[config.mk]
export PLATFORM = asap7
export DESIGN_NAME = uc_rr_sched
export DESIGN_NICKNAME = d
export VERILOG_FILES = /design/src/rtl/uc_rr_sched.sv
export SDC_FILE = /design/constraint.sdc
export NUM_CORES = 1
export LEC_CHECK = 0
export ABC_AREA = 0
export BUFFER_PORTS_ARGS = -buffer_cell BUFx4_ASAP7_75t_R
export CORE_ASPECT_RATIO = 0.9
export CORE_UTILIZATION = 48
export CORNER = TC
export CTS_BUF_LIST = BUFx4_ASAP7_75t_R
export DETAILED_ROUTE_END_ITERATION = 8
export GPL_TIMING_DRIVEN = 0
export PLACE_DENSITY_LB_ADDON = 0.08
export SYNTH_ARGS = -nofsm -noshare
export SYNTH_HDL_FRONTEND = slang
export SYNTH_SLANG_ARGS = --single-unit
export TNS_END_PERCENT = 20
[constraint.sdc]
# times in ps, capacitances in fF
create_clock -name clk -period 310 [get_ports clk]
set_input_delay 31 -clock clk [delete_from_list [all_inputs] [get_ports clk]]
set_output_delay 31 -clock clk [all_outputs]
set_load 5 [all_outputs]
[src/rtl/uc_rr_sched.sv]
// uc_rr_sched -- round-robin collector for per-engine unit-clause queues.
//
// Pops at most one implied literal per cycle from the engine UC output
// queues and forwards it on a single registered literal stream feeding the
// unit-clause arbiter's PQ-mode input. A conflict freezes all traffic until
// reset.
//
// Ports:
//   clk, rst      clock (rising edge), asynchronous active-high reset
//   start, stop   run control pulses (IDLE->RUN, RUN->DRAIN)
//   conflict      conflict flag from the UC arbiter
//   eng_empty     per-engine queue empty flags
//   eng_lit       show-ahead head literal, engine i at [i*LIT_W +: LIT_W]
//   eng_pop       one-hot (or zero) combinational pop strobe
//   out_valid, out_lit, out_ready   registered output literal stream
//   grant_idx     last granted engine
//   busy, halted  state is RUN/DRAIN, state is HALT
//   fwd_cnt       literals accepted downstream since last start (saturating)
//
// Build option:
//   UC_RR_SCHED_DEDUP_EN  suppress forwarding of a granted literal equal to
//                         the last literal loaded into the output register.
//
// state | meaning
// IDLE  | waiting for start, output stream empty
// RUN   | granting engines round-robin into the output register
// DRAIN | no new pops, waiting for the pending literal to be accepted
// HALT  | conflict seen, everything frozen until reset

module uc_rr_sched #(
  parameter int NUM_ENG = 4,
  parameter int LIT_W   = 8
) (
  input  logic                        clk,
  input  logic                        rst,
  input  logic                        start,
  input  logic                        stop,
  input  logic                        conflict,
  input  logic [NUM_ENG-1:0]          eng_empty,
  input  logic [NUM_ENG*LIT_W-1:0]    eng_lit,
  output logic [NUM_ENG-1:0]          eng_pop,
  output logic                        out_valid,
  output logic [LIT_W-1:0]            out_lit,
  input  logic                        out_ready,
  output logic [$clog2(NUM_ENG)-1:0]  grant_idx,
  output logic                        busy,
  output logic                        halted,
  output logic [15:0]                 fwd_cnt
);

  localparam int IDX_W = $clog2(NUM_ENG);

  typedef enum logic [1:0] {S_IDLE, S_RUN, S_DRAIN, S_HALT} state_t;

  state_t             state, state_nxt;
  logic [IDX_W-1:0]   rr_ptr;
  logic [NUM_ENG-1:0] req;
  logic               found;
  logic [IDX_W-1:0]   sel;
  logic [LIT_W-1:0]   sel_lit;
  logic [LIT_W-1:0]   lit_arr [NUM_ENG];
  logic               slot_free;
  logic               hs;
  logic               dup;
  logic               grant;
  logic               load;
  logic               valid_nxt;
  logic               cnt_clr;
  logic               cnt_inc;

  // (base + ofs) mod NUM_ENG, valid for base, ofs < NUM_ENG
  function automatic logic [IDX_W-1:0] wrap_add(input logic [IDX_W-1:0] base, input int ofs);
    int s;
    s = int'(base) + ofs;
    if (s >= NUM_ENG) s = s - NUM_ENG;
    return IDX_W'(s);
  endfunction

  for (genvar g = 0; g < NUM_ENG; g++) begin : g_lit
    assign lit_arr[g] = eng_lit[g*LIT_W +: LIT_W];
  end

  assign req       = ~eng_empty;
  assign slot_free = !out_valid || out_ready;
  assign hs        = out_valid && out_ready;
  assign sel_lit   = lit_arr[sel];
  assign busy      = (state == S_RUN) || (state == S_DRAIN);
  assign halted    = (state == S_HALT);

  // Scan from the highest offset down so the nearest requester to rr_ptr
  // is the one left standing.
  always_comb begin
    found = 1'b0;
    sel   = '0;
    for (int i = NUM_ENG - 1; i >= 0; i--) begin
      if (req[wrap_add(rr_ptr, i)]) begin
        found = 1'b1;
        sel   = wrap_add(rr_ptr, i);
      end
    end
  end

`ifdef UC_RR_SCHED_DEDUP_EN
  logic [LIT_W-1:0] last_lit;
  logic             last_vld;
  logic             last_clr;

  assign last_clr = (state == S_IDLE);
  assign dup      = last_vld && (sel_lit == last_lit);

  always_ff @(posedge clk or posedge rst) begin
    if (rst) begin
      last_lit <= '0;
      last_vld <= 1'b0;
    end else if (last_clr) begin
      last_vld <= 1'b0;
    end else if (load) begin
      last_lit <= sel_lit;
      last_vld <= 1'b1;
    end
  end
`else
  assign dup = 1'b0;
`endif

  always_ff @(posedge clk or posedge rst) begin
    if (rst) state <= S_IDLE;
    else     state <= state_nxt;
  end

  // Precedence inside RUN: conflict, then stop, then a normal grant.
  always_comb begin
    state_nxt = state;
    grant     = 1'b0;
    load      = 1'b0;
    valid_nxt = out_valid;
    cnt_clr   = 1'b0;
    cnt_inc   = 1'b0;
    case (state)
      S_IDLE: begin
        valid_nxt = 1'b0;
        if (start) begin
          state_nxt = S_RUN;
          cnt_clr   = 1'b1;
        end
      end
      S_RUN: begin
        if (conflict) begin
          state_nxt = S_HALT;
          valid_nxt = 1'b0;
        end else begin
          cnt_inc = hs;
          if (stop) begin
            state_nxt = S_DRAIN;
            if (hs) valid_nxt = 1'b0;
          end else if (slot_free) begin
            if (found) begin
              grant     = 1'b1;
              load      = !dup;
              valid_nxt = !dup;
            end else begin
              valid_nxt = 1'b0;
            end
          end
        end
      end
      S_DRAIN: begin
        if (conflict) begin
          state_nxt = S_HALT;
          valid_nxt = 1'b0;
        end else begin
          cnt_inc = hs;
          if (slot_free) begin
            state_nxt = S_IDLE;
            valid_nxt = 1'b0;
          end
        end
      end
      S_HALT: begin
        valid_nxt = 1'b0;
      end
      default: begin
        state_nxt = S_IDLE;
        valid_nxt = 1'b0;
      end
    endcase
  end

  always_comb begin
    eng_pop = '0;
    if (grant) eng_pop[sel] = 1'b1;
  end

  always_ff @(posedge clk or posedge rst) begin
    if (rst) begin
      out_valid <= 1'b0;
      out_lit   <= '0;
      grant_idx <= '0;
      rr_ptr    <= '0;
      fwd_cnt   <= '0;
    end else begin
      out_valid <= valid_nxt;
      if (load) out_lit <= sel_lit;
      if (cnt_clr) begin
        rr_ptr  <= '0;
        fwd_cnt <= '0;
      end else begin
        if (grant) begin
          grant_idx <= sel;
          rr_ptr    <= wrap_add(sel, 1);
        end
        if (cnt_inc && fwd_cnt != 16'hFFFF) fwd_cnt <= fwd_cnt + 16'd1;
      end
    end
  end

endmodule

Yosys cells after proc, flatten, opt, wreduce, memory -nomap -nowiden
Index checks and enable logic that the tools add are counted.
{"block": "classes", "addsub": 10, "order_cmp": 12, "eq_ne": 9, "mux": 53, "n_bitwise": 3, "reduce_logical": 15}
{"cell": "16-bit two-way mux", "n": 2}
{"cell": "2-bit two-way mux", "n": 16}
{"cell": "1-bit two-way mux", "n": 24}
{"cell": "16-bit by 1-bit adder with 16-bit output, second input constant", "n": 1}
{"cell": "8-bit binary-select mux with 2-bit select", "n": 1}
{"cell": "8-bit two-way mux", "n": 2}
{"cell": "16-bit != test, second input constant", "n": 1}
{"cell": "3-bit greater-or-equal comparator, second input constant", "n": 5}
{"cell": "2-bit by 3-bit less-than comparator with 1-bit output, second input constant", "n": 5}
{"cell": "2-bit by 1-bit subtractor with 2-bit output, second input constant", "n": 5}
{"cell": "1-bit binary-select mux with 2-bit select", "n": 4}
{"cell": "4-bit != test, second input constant", "n": 2}
{"cell": "2-bit by 1-bit adder with 3-bit output, second input constant", "n": 2}
{"cell": "2-bit by 2-bit adder with 3-bit output, second input constant", "n": 2}
{"cell": "3-bit != test, second input constant", "n": 2}
{"cell": "2-bit case mux with 3 select lines", "n": 1}
{"cell": "2-bit equality test, second input constant", "n": 2}
{"cell": "4-bit two-way mux", "n": 1}
{"cell": "4-bit NOT", "n": 1}
{"cell": "4-bit AND reduction", "n": 1}
{"cell": "2-bit nonzero test", "n": 2}
{"cell": "2-bit OR reduction", "n": 2}
{"cell": "2-bit by 3-bit greater-or-equal comparator with 1-bit output, second input constant", "n": 1}
{"cell": "1-bit logical AND", "n": 3}
{"cell": "13 further kinds", "n": 14}
{"block": "totals", "ff_bits": 31, "inputBits": 42, "out_inout_bits": 33, "wordCells": 108}

Logic depth before layout (Yosys ltp)
{"block": "depth", "depth_word": 16, "mapped_depth": 8, "depth_no_buf": 6}

Least setup slack after synthesis
Ideal clock, no wire load.
{"block": "synth_timing", "path_type": "register to register", "from": "register state[0]", "to": "register fwd_cnt[10]", "setup_ps": 28.6, "arrival_ps": 305.5, "required_ps": 281.4, "setup_slack_ps": -24.1, "stages_incl_launch_ff": 7, "path_buffers": 0, "period_less_slack_ps": 334.1, "path_cell_list": "DFFASRHQNx1 -> XNOR2x1 -> OR4x2 -> OR5x1 -> OR3x2 -> OR3x1 -> AOI211x1"}
{"block": "synth_via", "elab_chain_cells": 5, "word_cells_on_any_way": 9, "cone_classes": "eq/ne: 2; mux: 3; reduce/logical: 4"}
{"item": "start, declared", "line": "55", "source": "state_t state, state_nxt;"}
{"item": "start signal, assigned", "line": "128", "source": "else state <= state_nxt;"}
{"item": "2-bit by 1-bit equality test with 1-bit output or 2-bit equality test (tied branches)", "line": "139", "source": "case (state)"}
{"item": "2-bit OR reduction (no line)"}
{"item": "1-bit two-way mux"}
{"item": "1-bit logical AND", "line": "212", "source": "if (cnt_inc && fwd_cnt != 16'hFFFF) fwd_cnt <= fwd_cnt + 16'd1;"}
{"item": "2-bit nonzero test (no line)"}
{"item": "end signal, assigned", "line": "212"}
{"item": "end, declared", "line": "48", "source": "output logic [15:0] fwd_cnt"}
Parallel ways exist; a longest one is shown, timed or not.
A chain may end at the register's enable or synchronous reset.

Final worst setup path
{"block": "layout_timing", "from": "register state[1]", "to": "register fwd_cnt[8]"}
The elaborated chain is that of the path after synthesis.

==> summary.md <==
| Metric | Value |
|---|---|
| Final clock period utilization by the worst path | `1.010` |
| Buffers added on ports | `74` |
| Element type at the critical path end | `flop` |
| Global-route wire length before repair | `1087 um` |
| Count of distinct cell types in the synthesized netlist | `30` |
| Failing checks | `setup timing` |
| Share of layout cells above drive strength 1 | `0.4590` |
| Summed area of non-filler cells in the final layout | `43.01 sq um` |
| Post-synthesis instance total | `237` |
| Root buf cell | `BUFx4` |
| Final setup viols | `7` |
| Number of sinks on the clock net | `31` |
| Clock transition time at the flip-flop clock pins of the worst setup and hold paths | `20 ps` |
| Highest achievable clock rate | `3.193 GHz` |
| Die Footprint | `97.98 sq um` |
| Crit path time final | `313.2 ps` |
| Final count of pins violating max slew | `0` |
| Detailed-routing iteration count for the pre-antenna-repair pass | `4` |
| Largest vdd supply drop | `3225 uV` |
| Total placed cells including tap cells | `395` |
| Routed wire length | `667 um` |
| Type of element launching the critical path | `flop` |
| Core ar. | `60.23 sq um` |
| Weighted congestion reported at the end of routability-driven placement | `0.5455` |
| Final cell count without fillers | `420` |
| Netlist area before placement | `29.93 sq um` |
| # H-tree levels | `2` |
| Mean Syn Cell Area | `0.1263 sq um` |
| Detail Route Antenna Nets | `0` |
| Outcome | `complete, but fails checks` |
| Count of synthesis-stage warnings from yosys | `1` |
| I/O pin count | `75` |
| Worst-Margin Slew | `269.5 ps` |
| Overall overflow remaining after global route | `0` |
| Setup repair after global routing missed its margin | `yes` |
| Via count of the first global-routing pass | `2451` |
| WL/cell | `1.588 um` |
| Path class of the lowest-slack min-delay path | `in2reg` |
| Post-synthesis sequential element count | `31` |
| Pwr per Cell Area | `8199 nW/um^2` |
| Final setup skew | `3.984 ps` |
| Clock tree from TritonCTS | `done` |
| Fillers | `351` |
| Detailed Place HPWL | `512.3 um` |
| Initial cell density of the core | `0.4970` |
| Clock latency reported for the late side of the worst-skew pair | `55 ps` |
| Crit-path max FO | `5` |
| Setup TNS | `-14.93 ps` |
| Data arrival time of the critical path | `352 ps` |
| M4 layer wire length in the routed design | `63 um` |
| Area overhead of the layout relative to synthesis | `43.69%` |
| Clock Path Buffers | `2` |
| Number of diodes | `0` |
| Leakage power summed over all cells | `39.17 nW` |
| Post-layout net count | `407` |
| DP Area | `40.37 sq um` |
| Die height | `9.491 um` |
| Worst path required time | `349 ps` |
| Maximum number of pins on one net before global-route repair | `32` |
| Via density per instance | `6.195` |
| Drt drc | `0` |
| Max transition margin | `0.1577` |
| Total via count after detailed routing | `2602` |
| Final hold viol count | `0` |
| M3 Routed Length | `309 um` |
| Number of DRC violations after detailed-routing iteration 0 | `51` |
| Std cell rows | `27` |
| Die Span X | `10.32 um` |
| Crit Path Class | `reg2reg` |
| TritonCTS Buffers | `5` |
| Post-route M2 wirelength | `256 um` |
| Sequential cell area fraction in the yosys report | `0.3926` |
| Global Route Usage Sum | `0.08590` |
| Worst hold margin | `16.27 ps` |
| Worst Setup Slack, final | `-3.184 ps` |
| Maxcap violations | `0` |
## flip-flops by register name, indices dropped and copies added (netlist names)
| name | cells |
|---|---|
| fwd_cnt | 16 |
| out_lit | 8 |
| rr_ptr | 2 |
| state | 2 |
| out_valid | 1 |
| grant_idx | 2 |
## layout make-up
cell class,count,area (sq um),area share
multi-input cells,157,15.76,0.3664
flip-flops and latches,31,11.75,0.2732
repair buffers,92,9.302,0.2163
inverters,38,1.662,0.03864
well taps,54,1.575,0.03661
tie cells,31,1.356,0.03153
plain buffers,9,0.9040,0.02102
clock buffers,5,0.5103,0.01186
clock inverters,3,0.1895,0.004407
## placed cells by master, fill, tap and decap left out, types with 2 or more instances in the layout
cell / instances
OR5x1: 3
INVx2: 2
AOI211x1: 2
AND3x1: 26
BUFx6f: 7
INVx1: 38
AO21x1: 12
BUFx4: 75
TIEHIx1: 31
AND2x2: 25
AO221x1: 2
OAI21x1: 6
BUFx3: 20
OR3x1: 16
OA21x2: 16
OR4x1: 3
AOI21x1: 4
OR2x2: 3
XNOR2x2: 7
NOR2x1: 16
DFFASRHQNx1: 31
OA211x2: 2
NAND2x1: 3
BUFx2: 4
## per-layer routing
| layer | part of all wire | up-vias | GRT usage |
|---|---|---|---|
| M3 | 0.46 | 188 | 0.1685 |
| M4 | 0.094 | 51 | 0.02992 |
| M1 | - | 1011 | - |
| M2 | 0.38 | 1352 | 0.1883 |
| M5 | 0.055 | 0 | 0.03224 |
| M6 | 0 | 0 | 0 |
| M7 | 0 | - | 0 |
## through the flow
step | total power [mW] | worst slack (ps) | utilization
after global routing | 0.3643 | -10.86 | 0.7141
final | 0.3526 | -3.184 | 0.7141
after CTS | 0.3532 | -3.221 | 0.7122
after global placement | 0.2708 | -30.43 | 0.6703
after floorplan | 0.2248 | -20.15 | -
after detailed placement | 0.2718 | -31.72 | 0.6703
## synthesized netlist by cell type (all sizes together)
| cell | instances | area share |
|---|---|---|
| AOI211 | 2 | 0.012 |
| OA211 | 2 | 0.0078 |
| AO21 | 13 | 0.038 |
| AOI22 | 1 | 0.0049 |
| OR4 | 4 | 0.014 |
| NAND2 | 3 | 0.0088 |
| OR3 | 17 | 0.050 |
| AOI221 | 1 | 0.0068 |
| OR2 | 3 | 0.0088 |
| AO22 | 1 | 0.0044 |
| OA21 | 16 | 0.055 |
| AND3 | 26 | 0.076 |
| OR5 | 3 | 0.012 |
| OAI21 | 6 | 0.023 |
| INV | 38 | 0.056 |
| AO32 | 1 | 0.0039 |
| AOI21 | 4 | 0.016 |
| TIEHI | 1 | 0.0015 |
| DFFASRHQN | 31 | 0.39 |
| AND4 | 2 | 0.0073 |
| XNOR2 | 8 | 0.043 |
| AND2 | 25 | 0.073 |
| BUF | 10 | 0.027 |
| NOR2 | 17 | 0.050 |
| AO221 | 2 | 0.0097 |
## repair_timing
action,4_1_cts,5_1_grt
setup buffers,17,1
setup endpoints to repair,19,10
gates resized for setup,16,2
hold buffers,0,0
pin swaps,8,7
## cell families after synthesis
kind of cell    synth area share
compound gates            0.1807
xor+xnor                 0.04335
buf+inv                  0.08232
flops                     0.3926
other cells             0.001461
simple gates              0.2996
## path summary, 6_finish.rpt
path	startpoint	endpoint	slack [ps]	cells after the start
min in group asynchronous	rst	out_lit[4]	47	2
min	conflict	out_valid	16	3
min reg2reg	fwd_cnt[15]	fwd_cnt[15]	63	1
max	state[1]	fwd_cnt[8]	-3	7
max in group asynchronous	rst	out_lit[7]	214	2
max reg2reg	state[1]	fwd_cnt[8]	-3	7
## critical path, stage by stage (launching register included)
cell and delay (ps):
DFFASRHQNx1 61, BUFx6f 23, XNOR2x1 21, OR4x2 49, OR5x1 48, OR3x2 45, XNOR2x2 32, AND2x2 19
## where the power goes
| group | internal [mW] | total (mW) | switching (mW) |
|---|---|---|---|
| Sequential | 0.113 | 0.125 | 0.0114 |
| Combinational | 0.0780 | 0.154 | 0.0759 |
| Clock | 0.0320 | 0.0740 | 0.0420 |
(Power assumes the default switching activity.)
